$ cat config.mk
export PLATFORM = ihp-sg13g2
export DESIGN_NAME = redmule_tcdm_splitter
export DESIGN_NICKNAME = d
export VERILOG_FILES = /design/src/rtl/redmule_pkg.sv /design/src/rtl/redmule_tcdm_resp_collector.sv /design/src/rtl/redmule_tcdm_splitter.sv
export SDC_FILE = /design/constraint.sdc
export NUM_CORES = 1
export LEC_CHECK = 0
export BUFFER_PORTS_ARGS = -buffer_cell sg13g2_buf_4
export CORE_AREA = 20 20 464 467
export DETAILED_ROUTE_END_ITERATION = 16
export DIE_AREA = 0 0 484 487
export GPL_TIMING_DRIVEN = 0
export PLACE_DENSITY = 0.52
export RECOVER_POWER = 25
export SETUP_SLACK_MARGIN = 0.5
export SLEW_MARGIN = 40
export SYNTH_ARGS = -nofsm -noshare
export SYNTH_HDL_FRONTEND = slang
export SYNTH_SLANG_ARGS = --single-unit
export TNS_END_PERCENT = 20
$ cat constraint.sdc
create_clock -name clk_i -period 1.7 [get_ports clk_i]
set_input_delay 0.34 -clock clk_i [delete_from_list [all_inputs] [get_ports clk_i]]
set_output_delay 0.34 -clock clk_i [all_outputs]
set_load 0.02 [all_outputs]
$ cat src/rtl/redmule_pkg.sv
// ----------------------------------------------------------------------------
// redmule_pkg
// Shared constants for the RedMulE TCDM splitter slice: the default wide data
// width, the width of one narrow TCDM word, and the default byte stride
// between adjacent narrow ports.
// ----------------------------------------------------------------------------
package redmule_pkg;

    localparam int unsigned DW_DEFAULT     = 256; // wide-side data width (bits)
    localparam int unsigned WORD_W         = 32;  // narrow TCDM word width (bits)
    localparam int unsigned BE_W           = WORD_W / 8;
    localparam int unsigned STRIDE_DEFAULT = 4;   // byte step between ports

endpackage : redmule_pkg

$ cat src/rtl/redmule_tcdm_resp_collector.sv
// ----------------------------------------------------------------------------
// redmule_tcdm_resp_collector
// Gathers one response per narrow port (ports may answer in different
// cycles), then presents the assembled wide word with a one-cycle valid pulse
// on the cycle after the last narrow response arrives.
//
// Ports:
//   clk_i, rst_ni   clock, asynchronous active-low reset
//   tcdm_r_data     MP x 32-bit narrow response data
//   tcdm_r_valid    MP narrow response valids
//   in_r_data       assembled wide response, held until the next completion
//   in_r_valid      one-cycle pulse per completed wide transaction
//   rdone_o         per-port "response collected" flags (feeds busy)
// ----------------------------------------------------------------------------
module redmule_tcdm_resp_collector
    import redmule_pkg::*;
#(
    parameter int unsigned MP = DW_DEFAULT / WORD_W
) (
    input  logic                 clk_i,
    input  logic                 rst_ni,
    input  logic [MP*WORD_W-1:0] tcdm_r_data,
    input  logic [MP-1:0]        tcdm_r_valid,
    output logic [MP*WORD_W-1:0] in_r_data,
    output logic                 in_r_valid,
    output logic [MP-1:0]        rdone_o
);

    logic [MP-1:0]        rdone_q, rdone_d;
    logic [MP-1:0]        rvalid_live;
    logic [MP*WORD_W-1:0] rbuf_q, rbuf_d;
    logic [MP*WORD_W-1:0] r_data_q;
    logic                 r_valid_q;
    logic                 complete;

    // NOTE: every variable gets a default at the top of the block so no path
    // leaves it unassigned, which would otherwise infer a latch.
    always_comb begin
        // A repeat response on an already-collected port is dropped.
        rvalid_live = tcdm_r_valid & ~rdone_q;
        complete    = &(rdone_q | rvalid_live);
        // rbuf_d doubles as the assembled word: live data for ports answering
        // this cycle, buffered data for the ones that answered earlier.
        rbuf_d      = rbuf_q;
        for (int i = 0; i < int'(MP); i++) begin
            if (rvalid_live[i]) begin
                rbuf_d[i*WORD_W +: WORD_W] = tcdm_r_data[i*WORD_W +: WORD_W];
            end
        end
        rdone_d = complete ? '0 : (rdone_q | rvalid_live);
    end

    // NOTE: state registers use non-blocking assignments so every flop samples
    // pre-edge values regardless of statement order.
    // NOTE: rbuf_q is datapath storage, yet it is reset too so a reset always
    // leaves no stale response data visible on the wide side.
    always_ff @(posedge clk_i or negedge rst_ni) begin
        if (!rst_ni) begin
            rdone_q   <= '0;
            rbuf_q    <= '0;
            r_data_q  <= '0;
            r_valid_q <= 1'b0;
        end else begin
            rdone_q   <= rdone_d;
            rbuf_q    <= rbuf_d;
            r_valid_q <= complete;
            if (complete) begin
                r_data_q <= rbuf_d;
            end
        end
    end

    assign in_r_data  = r_data_q;
    assign in_r_valid = r_valid_q;
    assign rdone_o    = rdone_q;

`ifndef SYNTHESIS
    // A port must not answer twice within one wide transaction.
    a_no_dup_resp : assert property (
        @(posedge clk_i) disable iff (!rst_ni) (tcdm_r_valid & rdone_q) == '0
    ) else $error("duplicate narrow response on a collected port");
`endif

endmodule : redmule_tcdm_resp_collector

$ cat src/rtl/redmule_tcdm_splitter.sv
// ----------------------------------------------------------------------------
// redmule_tcdm_splitter
// Splits one wide TCDM request into MP 32-bit narrow requests at consecutive
// addresses. Each narrow port is requested until it is granted once; the wide
// grant is issued in the cycle the last outstanding narrow grant arrives.
// Narrow responses are reassembled by redmule_tcdm_resp_collector.
//
// Ports:
//   clk_i, rst_ni                  clock, asynchronous active-low reset
//   in_req/gnt/add/wen/be/data     wide request (in_wen = 1 means read)
//   in_r_data/in_r_valid           wide response
//   tcdm_req/gnt/add/wen/be/data   MP narrow requests, flattened
//   tcdm_r_data/tcdm_r_valid       MP narrow responses, flattened
//   busy_o                         any transaction pending or uncollected
// ----------------------------------------------------------------------------
module redmule_tcdm_splitter
    import redmule_pkg::*;
#(
    parameter int unsigned DW     = DW_DEFAULT,
    parameter int unsigned MP     = DW / WORD_W,
    parameter int unsigned STRIDE = STRIDE_DEFAULT
) (
    input  logic                 clk_i,
    input  logic                 rst_ni,
    // wide side
    input  logic                 in_req,
    output logic                 in_gnt,
    input  logic [31:0]          in_add,
    input  logic                 in_wen,
    input  logic [DW/8-1:0]      in_be,
    input  logic [DW-1:0]        in_data,
    output logic [DW-1:0]        in_r_data,
    output logic                 in_r_valid,
    // narrow side
    output logic [MP-1:0]        tcdm_req,
    input  logic [MP-1:0]        tcdm_gnt,
    output logic [MP*WORD_W-1:0] tcdm_add,
    output logic [MP-1:0]        tcdm_wen,
    output logic [MP*BE_W-1:0]   tcdm_be,
    output logic [MP*WORD_W-1:0] tcdm_data,
    input  logic [MP*WORD_W-1:0] tcdm_r_data,
    input  logic [MP-1:0]        tcdm_r_valid,
    output logic                 busy_o
);

    logic [MP-1:0] gdone_q, gdone_d;
    logic [MP-1:0] granted_now;
    logic [MP-1:0] rdone;

    // Payload fan-out: the master holds it stable until in_gnt, so it is
    // passed through combinationally rather than registered.
    for (genvar i = 0; i < int'(MP); i++) begin : g_port
        assign tcdm_add[i*WORD_W +: WORD_W]  = in_add + 32'(i * STRIDE);
        assign tcdm_be[i*BE_W +: BE_W]       = in_be[i*BE_W +: BE_W];
        assign tcdm_data[i*WORD_W +: WORD_W] = in_data[i*WORD_W +: WORD_W];
    end
    assign tcdm_wen = {MP{in_wen}};

    // A port that has already been granted stays quiet for the rest of the
    // wide transaction, so it is never requested twice.
    assign tcdm_req    = {MP{in_req}} & ~gdone_q;
    assign granted_now = tcdm_req & tcdm_gnt;
    assign in_gnt      = in_req & (&(gdone_q | granted_now));

    always_comb begin
        gdone_d = in_gnt ? '0 : (gdone_q | granted_now);
    end

    always_ff @(posedge clk_i or negedge rst_ni) begin
        if (!rst_ni) begin
            gdone_q <= '0;
        end else begin
            gdone_q <= gdone_d;
        end
    end

    redmule_tcdm_resp_collector #(
        .MP (MP)
    ) u_resp (
        .clk_i        (clk_i),
        .rst_ni       (rst_ni),
        .tcdm_r_data  (tcdm_r_data),
        .tcdm_r_valid (tcdm_r_valid),
        .in_r_data    (in_r_data),
        .in_r_valid   (in_r_valid),
        .rdone_o      (rdone)
    );

    assign busy_o = (|gdone_q) | (|rdone) | in_req | in_r_valid;

`ifndef SYNTHESIS
    // The master may not withdraw or alter a request before it is granted.
    a_req_stable : assert property (
        @(posedge clk_i) disable iff (!rst_ni)
        (in_req && !in_gnt) |=> (in_req && $stable(in_add) && $stable(in_wen)
                                 && $stable(in_be) && $stable(in_data))
    ) else $error("wide request changed before grant");
`endif

endmodule : redmule_tcdm_splitter

==> qor.csv, run 1 <==
metric,value,unit
result of the run,"complete, but fails checks",
violated checks,"fanout limit, setup timing",
share of power burned in combinational logic,31.4,%
placement-stage worst setup slack,-0.997,ns
leakage power,8520,nW
number of warnings printed during yosys synthesis,1,
required time at the endpoint of the critical path,1.36,ns
Least-Margin Pin Slew,0.328,ns
source of the worst hold timing path,tcdm_gnt[4],
first-pass GRT wire length,235,mm
Metal2 wire length,89.1,mm
source of the worst register-to-register timing path,u_resp.rdone_o[1],
pin count of the biggest net entering global routing,17,
clock buffer count from CTS,84,
dominant synthesized flop cell,sg13g2_dfrbpq_1,
total core area,196000,sq um
setup slack of the critical path after layout,-0.212,ns
post-layout instance count excluding filler cells,3663,
CP Class,in2out,
floorplan die width,484,um
Hold WC Path Type,in2reg,
number of instances on the worst hold path,3,
top cells by instance count after synthesis,"sg13g2_dfrbpq_1, sg13g2_mux2_1, sg13g2_buf_1",
mean instance size in the synthesized netlist,21.6,sq um
IO Port Bufs,1095,
Slew headroom,86.9,%
Synth-to-Final Area Change,57.4,%
Avg Vias per Cell,5.73,
insertion delay to the later sink of the worst-skew pair,0.35,ns
number of nets produced by synthesis,2685,
share of the cycle needed by the critical path after routing,112,%
clock slew at the register clock pins of the worst setup and hold paths,0.03,ns
number of distinct library cells after synthesis,30,
R2R setup slack,0.06,ns
GR Util All Layers,9.39,%
share of post-route cells with drive strength above 1,34.9,%
residual overflow from global routing,0,
starting density of the core,23.1,%
count of antenna-violating nets left after detailed routing,0,
count of H-tree levels built during CTS,4,
number of iterations in the first detailed-routing pass,6,
number of synthesized register bits,529,
placed wire-length estimate,153,mm
sequential cell area fraction in the yosys report,57.3,%
top fanout value on the critical path,5,
Final min period,1.91,ns
fin. max-slew vios,0,
Max Clock Freq,0.523,GHz
number of max-fanout violations in the final report,1,
most instantiated library cell after synthesis,sg13g2_dfrbpq_1,
design internal power,44.1,mW
final wirelength,180,mm
number of I/O pins,1415,
arrival time of the worst setup path,1.57,ns
number of instances in the synthesized netlist,2089,
Total Neg Setup Slack,-17.04,ns
height of the die,487,um
net switching power,13.8,mW
DRC violations left,0,
placed cell count,3377,
tap cell instance count,0,
Final Hold Violating Endpoints,0,
n_diodes,0,
CTS tree,built,
antenna violations before repair,1,
skew final,0.0312,ns
via count,21000,
Crit. End Element,primary output,
number of cells traversed by the worst register-to-register path,8,
vias in the first global route,23000,
Sequential Power Share,47.2,%
number of max-cap violations,0,
Final Wtd Congestion,0.713,
Metal4 wire length,4.27,mm
Min-Delay Endpoint,gdone_q[4],
FP Rows,117,
Startpoint Class,input port,
reg-to-reg endpoint,u_resp.in_r_data[7],
number of endpoints failing setup at the final stage,153,
buffer type at the clock tree root,sg13g2_buf_16,
unrepaired setup endpoints after global routing,true,
Clock Path Buffers,3,
# nets final,4246,
Switching Share,23.9,%
total Metal3 wirelength after detailed routing,86.1,mm
Syn Std Cell Area,45200,sq um
clock network power share,21.4,%
ratio of total power to cell area,813,nW/um^2
DR iter-0 viols,940,
overall die area,236000,sq um
maximum resistive drop on vdd,23.2,mV
Yosys top cell by area,sg13g2_dfrbpq_1,
biggest area contributors in the synthesized netlist,"sg13g2_dfrbpq_1, sg13g2_mux2_1, sg13g2_buf_1",
area share of the largest cell type after synthesis,57.3,%
Clock Sinks,529,
post-detailed-route wirelength per cell,49.1,um
## power by group through the flow
| stage | clock [mW] | sequential [mW] | combinational, mW |
|---|---|---|---|
| after floorplan | 0 | 28.7 | 7.81 |
| after global placement | 0 | 27.5 | 17.3 |
| after detailed placement | 0 | 27.4 | 17.6 |
| after CTS | 12.5 | 27.4 | 18.5 |
| after global routing | 13.0 | 27.8 | 19.4 |
| final | 12.4 | 27.3 | 18.2 |
## worst max-delay path, stage by stage
cell and delay, ns:
sg13g2_buf_16 0.05, sg13g2_buf_16 0.06, sg13g2_buf_16 0.06, sg13g2_nand4_1 0.09, sg13g2_buf_4 0.12, sg13g2_buf_1 0.09, sg13g2_buf_8 0.08, sg13g2_or4_1 0.20
sg13g2_buf_8 0.09, sg13g2_nor4_2 0.10, sg13g2_xor2_1 0.14, sg13g2_buf_4 0.14
## stage by stage
step | area (sq um) | total power [mW] | hold slack, ns | util (%)
global route | 71200 | 60.2 | 0.0818 | 36.3
finish | 71200 | 57.9 | 0.184 | 36.3
CTS | 72800 | 58.4 | 0.0781 | 37.1
floorplan | 46300 | 36.5 | 0.279 | -
global placement | 62200 | 44.8 | 0.300 | 31.7
detailed placement | 63600 | 45.0 | 0.306 | 32.4
## cell type report
type	instances	area [sq um]
clock inverters	1	5.44
repair buffers	1475	19200
inverters	14	103
clock buffers	98	4450
multi-input cells	1033	15800
plain buffers	513	5710
flip-flops and latches	529	25900
fillers	12000	125000
## repair_timing
action | in CTS | in global routing
resized for setup | 436 | 82
endpoints found under the setup margin | 877 | 913
hold buffers | 0 | 0
pin swaps | 144 | 86
setup buffers | 150 | 37
## layer usage
metal / part of all wire [%] / global-route usage [%] / vias up
Metal1: - / - / 10200
Metal2: 50 / 21.1 / 10300
Metal3: 48 / 16.3 / 384
Metal4: 2.4 / 0.475 / 14
Metal5: 0.26 / 0.0855 / -
## worst max-delay path by stage
stage | cells after the start | startpoint | to | slack (ns)
CTS | 10 | in_add[7] | tcdm_add[84] | -0.19
global placement | 1 | rst_ni | u_resp.in_r_data[70] | -2.54
global route | 12 | in_add[7] | tcdm_add[252] | -0.31
detailed placement | 11 | in_add[3] | tcdm_add[60] | -1.0
finish | 12 | in_add[7] | tcdm_add[191] | -0.21
floorplan | 8 | in_add[10] | tcdm_add[188] | 0.08
## logic make-up (layout without fill, tap and decap cells)
| family | count (synthesis) | after routing | synth area share (%) |
|---|---|---|---|
| XOR/XNOR | 186 | 186 | 5.97 |
| AO/OA/AOI/OAI | 19 | 19 | 0.405 |
| buffers and inverters | 527 | 2101 | 9.38 |
| AND/OR/NAND/NOR | 316 | 316 | 6.40 |
| multiplexers | 512 | 512 | 20.5 |
| flip-flops | 529 | 529 | 57.3 |
## sequential cells by signal, indices dropped and copies added, names as in the netlist
register / count
u_resp.rdone_o: 8
u_resp.in_r_data: 256
u_resp.rbuf_q: 256
u_resp.in_r_valid: 1
gdone_q: 8
## cell usage in the layout (no fill, tap or decap), drive strengths merged, types with 3 or more instances in the layout
cell type / count
buf: 2085
dfrbpq: 529
mux2: 512
xnor2: 138
nand2: 78
nor2: 68
xor2: 48
nand3: 44
nor3: 33
nor4: 30
nand4: 22
nor2b: 18
inv: 15
a21oi: 14
or4: 6
or2: 5
or3: 3
and2: 3
nand2b: 3
o21ai: 3
Note: power is estimated with default switching activity, not from simulation.
==> inputs of run 2 (changes only) <==
--- a/config.mk
+++ b/config.mk
@@ -5,12 +5,13 @@
 export SDC_FILE = /design/constraint.sdc
 export NUM_CORES = 1
 export LEC_CHECK = 0
+export ABC_AREA = 1
 export BUFFER_PORTS_ARGS = -buffer_cell sg13g2_buf_4
-export CORE_AREA = 20 20 464 467
+export CORE_AREA = 18 18 462 465
 export DETAILED_ROUTE_END_ITERATION = 16
-export DIE_AREA = 0 0 484 487
+export DIE_AREA = 0 0 480 483
 export GPL_TIMING_DRIVEN = 0
-export PLACE_DENSITY = 0.52
+export PLACE_DENSITY = 0.53
 export RECOVER_POWER = 25
 export SETUP_SLACK_MARGIN = 0.5
 export SLEW_MARGIN = 40
==> qor.csv, run 2 <==
metric,value,unit,change
number of max-cap violations,0,,unchanged
fin. max-slew vios,0,,unchanged
capturing instance or port of the critical path,tcdm_add[253],,
number of nets produced by synthesis,3550,,+32%
setup slack of the critical path after layout,-0.224,ns,-0.0122 ns
critical path's largest stage delay,0.25,ns,+0.05 ns
Final Wtd Congestion,0.591,,-17%
Synth-to-Final Area Change,57.8,%,
leakage power,8450,nW,-0.82%
top fanout value on the critical path,8,,+3
unrepaired setup endpoints after global routing,true,,
Crit. End Element,primary output,,
share of post-route cells with drive strength above 1,30.3,%,-4.6 points
number of endpoints failing setup at the final stage,119,,-22%
number of I/O pins,1415,,unchanged
insertion delay to the later sink of the worst-skew pair,0.36,ns,about the same
Clock Sinks,529,,unchanged
Slew headroom,83.0,%,-4.0 points
vias in the first global route,26700,,+16%
via count,25400,,+21%
DR iter-0 viols,1355,,+44%
maximum resistive drop on vdd,22.0,mV,-5.0%
# nets final,5246,,+24%
Startpoint Class,input port,,
final hold slack,0.169,ns,-0.0148 ns
post-layout utilization of the core,36.9,%,+0.62 points
total core area,198000,sq um,+0.85%
most instantiated library cell after synthesis,sg13g2_o21ai_1,,
number of warnings printed during yosys synthesis,1,,unchanged
launch point of the worst path,in_add[22],,
result of the run,"complete, but fails checks",,
FP Rows,118,,+0.85%
clock slew at the register clock pins of the worst setup and hold paths,0.02,ns,about the same
reg-to-reg endpoint,u_resp.in_r_data[235],,
share of the cycle needed by the critical path after routing,113,%,+0.72 points
flip-flop and latch area,25900,sq um,about the same
source of the worst register-to-register timing path,u_resp.rdone_o[7],,
Syn Std Cell Area,46300,sq um,+2.3%
placed cell count,4276,,+27%
GR Util All Layers,10.1,%,+0.72 points
most frequent standard cell in the layout excluding fill and tap cells,sg13g2_buf_1,,
final wirelength,191,mm,+5.9%
fill cell count,12500,,+4.1%
Hold WC Path Type,in2reg,,
most frequent cells in the layout,"sg13g2_buf_1, sg13g2_buf_4, sg13g2_o21ai_1",,
Clock Path Buffers,3,,unchanged
clock buffer count from CTS,84,,unchanged
top cells by instance count after synthesis,"sg13g2_o21ai_1, sg13g2_dfrbpq_1, sg13g2_buf_1",,
CP Cell Sequence,buf_4 > buf_8 > nand2_2 > buf_1 > nor2_1 > nand2_2 > nor2_2 > buf_2 > nand2_2 > xnor2_1 > buf_4,,
placed wire-length estimate,160,mm,+5.0%
count of H-tree levels built during CTS,4,,unchanged
number of iterations in the first detailed-routing pass,5,,-1
Max Clock Freq,0.520,GHz,-0.63%
arrival time of the worst setup path,1.58,ns,about the same
R2R setup slack,0.09,ns,+0.03 ns
overall die area,232000,sq um,-1.6%
buffer type at the clock tree root,sg13g2_buf_16,,
IO Port Bufs,1093,,-0.18%
floorplan die width,480,um,-0.83%
area share of the largest cell type after synthesis,56.0,%,-1.3 points
CTS tree,built,,
violated checks,"fanout limit, setup timing",,
antenna violations before repair,2,,+1
"Top cell by count, worst path",sg13g2_nand2_2,,
required time at the endpoint of the critical path,1.36,ns,about the same
count of antenna-violating nets left after detailed routing,0,,unchanged
Area after DPL,64000,sq um,+0.76%
sequential cell area fraction in the yosys report,56.0,%,-1.3 points
number of cells traversed by the worst register-to-register path,19,,+11
total power consumption of the routed design,60.4,mW,+4.3%
Final Hold Violating Endpoints,0,,unchanged
dominant synthesized flop cell,sg13g2_dfrbpq_1,,
skew final,0.0315,ns,+0.000374 ns
biggest area contributors in the synthesized netlist,"sg13g2_dfrbpq_1, sg13g2_o21ai_1, sg13g2_buf_1",,
residual overflow from global routing,0,,unchanged
final cell area excluding filler cells,73000,sq um,+2.6%
master of the slowest instance on the critical path,sg13g2_xnor2_1,,
ratio of total power to cell area,827,nW/um^2,+1.7%
CP Class,in2out,,
tap cell instance count,0,,unchanged
post-detailed-route wirelength per cell,40.8,um,-17%
mean instance size in the synthesized netlist,15.7,sq um,-28%
Avg Vias per Cell,5.45,,-4.8%
post-layout instance count excluding filler cells,4669,,+27%
number of distinct library cells after synthesis,30,,unchanged
pin count of the biggest net entering global routing,17,,unchanged
placement-stage worst setup slack,-0.856,ns,+0.141 ns
height of the die,483,um,-0.82%
Total Neg Setup Slack,-9.30,ns,+7.74 ns
starting density of the core,23.4,%,+0.33 points
Multi-input gate area,14900,sq um,-5.8%
Final min period,1.92,ns,+0.0122 ns
first-pass GRT wire length,253,mm,+7.8%
Least-Margin Pin Slew,0.427,ns,+0.0992 ns
number of instances in the synthesized netlist,2954,,+41%
number of synthesized register bits,529,,unchanged
DRC violations left,0,,unchanged
Yosys top cell by area,sg13g2_dfrbpq_1,,
number of max-fanout violations in the final report,1,,unchanged
[run 2: where the power goes]
| group | switching [mW] | internal (mW) | total, mW |
|---|---|---|---|
| Sequential | 1.60 | 25.3 | 26.9 |
| Combinational | 11.2 | 9.87 | 21.1 |
| Clock | 4.08 | 8.36 | 12.5 |
[run 2: final cells by class]
| type | instances | area share [%] |
|---|---|---|
| plain buffers | 516 | 7.76 |
| inverters | 335 | 2.67 |
| clock inverters | 1 | 0.00745 |
| flip-flops and latches | 529 | 35.5 |
| diodes | 6 | 0.0447 |
| multi-input cells | 1574 | 20.4 |
| clock buffers | 98 | 6.09 |
| repair buffers | 1610 | 27.5 |
[run 2: cell families (layout without fill, tap and decap cells)]
kind of cell,Yosys count,count (layout),synth area share (%)
compound gates,565,565,11.1
xor+xnor,120,120,3.77
buf+inv,851,2560,13.3
flops,529,529,56.0
other cells,0,6,0
simple gates,889,889,15.8
[run 2: worst max-delay path: cells and delay by family]
kind	cells	cell delay (ns)
buf+inv	5	0.56
xor+xnor	1	0.25
simple gates	5	0.44
[run 2: worst min-delay path by stage]
stage,slack (ns),from,endpoint,cells after the start
2_1_floorplan,0.30,u_resp.rdone_o[3],u_resp.rdone_o[3],2
3_3_place_gp,0.28,u_resp.in_r_data[60],u_resp.in_r_data[60],2
3_5_place_dp,0.28,u_resp.in_r_data[126],u_resp.in_r_data[126],2
4_1_cts,0.04,tcdm_r_data[241],u_resp.rbuf_q[241],3
5_1_grt,0.04,tcdm_r_data[241],u_resp.rbuf_q[241],3
6_report,0.17,tcdm_r_valid[3],u_resp.rdone_o[3],3
[run 2: timing repair]
| action | 4_1_cts | 5_1_grt |
|---|---|---|
| hold buffers | 0 | 0 |
| pin swaps | 190 | 122 |
| endpoints found under the setup margin | 851 | 920 |
| resized for setup | 421 | 237 |
| setup buffers | 210 | 78 |
[run 2: per-layer routing]
layer | track usage, % | vias up | wire (um) | share of wire (%)
Metal1 | - | 12700 | - | -
Metal4 | 0.214 | 16 | 4320 | 2.3
Metal2 | 21.5 | 12300 | 89700 | 47
Metal3 | 18.8 | 473 | 96200 | 50
Metal5 | 0.0525 | - | 317 | 0.17
==> inputs of run 3 (changes only) <==
==> constraint.sdc (replaced) <==
create_clock -name clk_i -period 1.9 [get_ports clk_i]
set_input_delay 0.38 -clock clk_i [delete_from_list [all_inputs] [get_ports clk_i]]
set_output_delay 0.38 -clock clk_i [all_outputs]
set_load 0.02 [all_outputs]
==> qor.csv, run 3 (synthesis results as in run 2) <==
metric,value,unit,change
clock network power share,21.0,%,+0.4 points
number of hold-repair buffers added at the cts stage,0,,unchanged
via count,25200,,-0.86%
net switching power,14.9,mW,-12%
maximum resistive drop on vdd,21.7,mV,-1.5%
first-pass GRT wire length,253,mm,about the same
number of iterations in the first detailed-routing pass,5,,unchanged
critical path's largest stage delay,0.22,ns,-0.03 ns
Metal4 layer usage reported by global route,0.113,%,-0.10 points
FP Rows,118,,unchanged
logic depth of the worst setup path including buffers,12,,+1
grt Metal2 use,21.8,%,+0.24 points
Sequential Power Share,45.4,%,+0.9 points
# nets final,5195,,-0.97%
share of the cycle needed by the critical path after routing,104,%,
residual overflow from global routing,0,,unchanged
clock buffer count from CTS,84,,unchanged
post-detailed-route wirelength per cell,41.3,um,+1.2%
insertion delay to the later sink of the worst-skew pair,0.36,ns,about the same
total core area,198000,sq um,unchanged
setup slack of the critical path after layout,-0.0734,ns,+0.151 ns
top fanout value on the critical path,5,,-3
n_diodes,0,,-6
Avg Vias per Cell,5.47,,+0.37%
number of endpoints failing setup at the final stage,14,,-88%
placement-stage worst setup slack,-0.712,ns,+0.144 ns
skew final,0.0287,ns,-0.00287 ns
IO Port Bufs,1093,,unchanged
final wirelength,190,mm,about the same
ratio of total power to cell area,741,nW/um^2,-10%
floorplan die width,480,um,unchanged
number of I/O pins,1415,,unchanged
count of H-tree levels built during CTS,4,,unchanged
Metal3 capacity usage during global routing,18.6,%,-0.15 points
pin count of the biggest net entering global routing,17,,unchanged
clock slew at the register clock pins of the worst setup and hold paths,0.03,ns,about the same
Final Hold Violating Endpoints,0,,unchanged
number of max-fanout violations in the final report,1,,unchanged
Area after DPL,64000,sq um,-0.12%
DRC violations left,0,,unchanged
share of power burned in combinational logic,33.5,%,-1.4 points
CP Cell Sequence,buf_16 > buf_16 > nand2_2 > nor2_2 > buf_8 > nand3_1 > buf_4 > nor2_2 > xnor2_1 > nand2_1 > o21ai_1 > buf_4,,
share of post-route cells with drive strength above 1,30.4,%,+0.075 points
CP Class,in2out,,
Hold WC Path Type,in2reg,,
arrival time of the worst setup path,1.59,ns,about the same
starting density of the core,23.4,%,unchanged
Switching Share,28.1,%,+0.20 points
GRT busiest layer,Metal2,,
Final min period,1.97,ns,
vias in the first global route,26600,,-0.21%
overall die area,232000,sq um,unchanged
CTS tree,built,,
number of cells traversed by the worst register-to-register path,13,,-6
result of the run,"complete, but fails checks",,
GR Util All Layers,10.1,%,+0.018 points
final cell area excluding filler cells,71400,sq um,-2.2%
fill cell count,12600,,+0.69%
DR iter-0 viols,1414,,+4.4%
Clock Path Buffers,3,,unchanged
tap cell instance count,0,,unchanged
most frequent standard cell in the layout excluding fill and tap cells,sg13g2_buf_1,,
placed cell count,4274,,-0.047%
post-layout instance count excluding filler cells,4612,,-1.2%
number of instances on the worst hold path,3,,unchanged
Least-Margin Pin Slew,0.429,ns,+0.00197 ns
Crit. End Element,primary output,,
number of max-cap violations,0,,unchanged
Synth-to-Final Area Change,54.4,%,
buffer type at the clock tree root,sg13g2_buf_16,,
placed wire-length estimate,161,mm,+0.67%
height of the die,483,um,unchanged
Startpoint Class,input port,,
leakage power,8520,nW,+0.82%
required time at the endpoint of the critical path,1.52,ns,+0.16 ns
Slew headroom,82.9,%,about the same
unrepaired setup endpoints after global routing,true,,
master of the slowest instance on the critical path,sg13g2_buf_4,,
Final Wtd Congestion,0.591,,about the same
design internal power,38.0,mW,-13%
most frequent cells in the layout,"sg13g2_buf_1, sg13g2_buf_4, sg13g2_o21ai_1",,
Max Clock Freq,0.507,GHz,
cell family contributing the most delay on the critical path,buffers and inverters,,
antenna violations before repair,0,,-2
Clock Sinks,529,,unchanged
count of antenna-violating nets left after detailed routing,0,,unchanged
Worst Path Buf+Inv,5,,unchanged
violated checks,"fanout limit, setup timing",,
fin. max-slew vios,0,,unchanged
## run 3: cell count changes in the layout (fill, tap and decap cells not counted), moves of 5 or more
cell / before / now
sg13g2_nand2_1: 287 / 303
sg13g2_buf_4: 765 / 760
sg13g2_buf_1: 1098 / 1043
sg13g2_buf_16: 177 / 140
sg13g2_nand2_2: 132 / 116
sg13g2_buf_8: 98 / 114
sg13g2_buf_2: 86 / 115
sg13g2_antennanp: 6 / 0
## run 3: cell type report
cell class / count / area, sq um / share of cell area (%)
Buffer: 516 / 5300 / 7.42
Inverter: 335 / 1950 / 2.73
Multi-Input combinational cell: 1574 / 14900 / 20.8
Clock buffer: 98 / 4450 / 6.22
Timing Repair Buffer: 1559 / 18900 / 26.5
Sequential cell: 529 / 25900 / 36.3
Clock inverter: 1 / 5.44 / 0.00762
## run 3: final timing paths
kind	from	endpoint	slack, ns
worst max-delay path	in_add[5]	tcdm_add[85]	-0.07
worst min-delay path	tcdm_r_valid[3]	u_resp.rdone_o[3]	0.23
worst max register to register	u_resp.rdone_o[7]	u_resp.in_r_data[201]	0.52
worst min register to register	u_resp.in_r_data[46]	u_resp.in_r_data[46]	0.29
max in group asynchronous	rst_ni	u_resp.in_r_data[255]	0.11
min in group asynchronous	rst_ni	u_resp.rbuf_q[8]	0.77
## run 3: stage by stage
stage	power (mW)	utilization (%)	setup TNS [ns]	hold slack (ns)
CTS	52.7	36.3	-0.298	0.140
floorplan	31.6	-	0	0.296
finish	52.9	36.1	-0.345	0.232
global placement	39.9	31.5	-1125.99	0.281
global route	55.4	36.1	-2.92	0.0913
detailed placement	40.4	32.3	-83.25	0.284
## run 3: timing repair
action,4_1_cts,5_1_grt
setup buffers,160,79
pin swaps,122,136
gates resized for setup,299,327
endpoints found under the setup margin,811,556
## run 3: power groups by stage
stage               clock [mW]  combinational, mW  sequential, mW
CTS                       11.2               17.4            24.1
global placement             0               15.6            24.3
detailed placement           0               16.3            24.1
floorplan                    0               6.44            25.2
finish                    11.1               17.8            24.0
global route              11.7               19.3            24.4
## run 3: worst min-delay path, cell delays in order
cell,delay [ns]
sg13g2_buf_4,0.07
sg13g2_inv_1,0.03
sg13g2_a21oi_1,0.05
## run 3: per-layer routing
| layer | wire length (um) | vias to the layer above | part of all wire (%) |
|---|---|---|---|
| Metal1 | - | 12600 | - |
| Metal2 | 90800 | 12200 | 48 |
| Metal3 | 94900 | 442 | 50 |
| Metal4 | 3740 | 36 | 2.0 |
| Metal5 | 1010 | - | 0.53 |
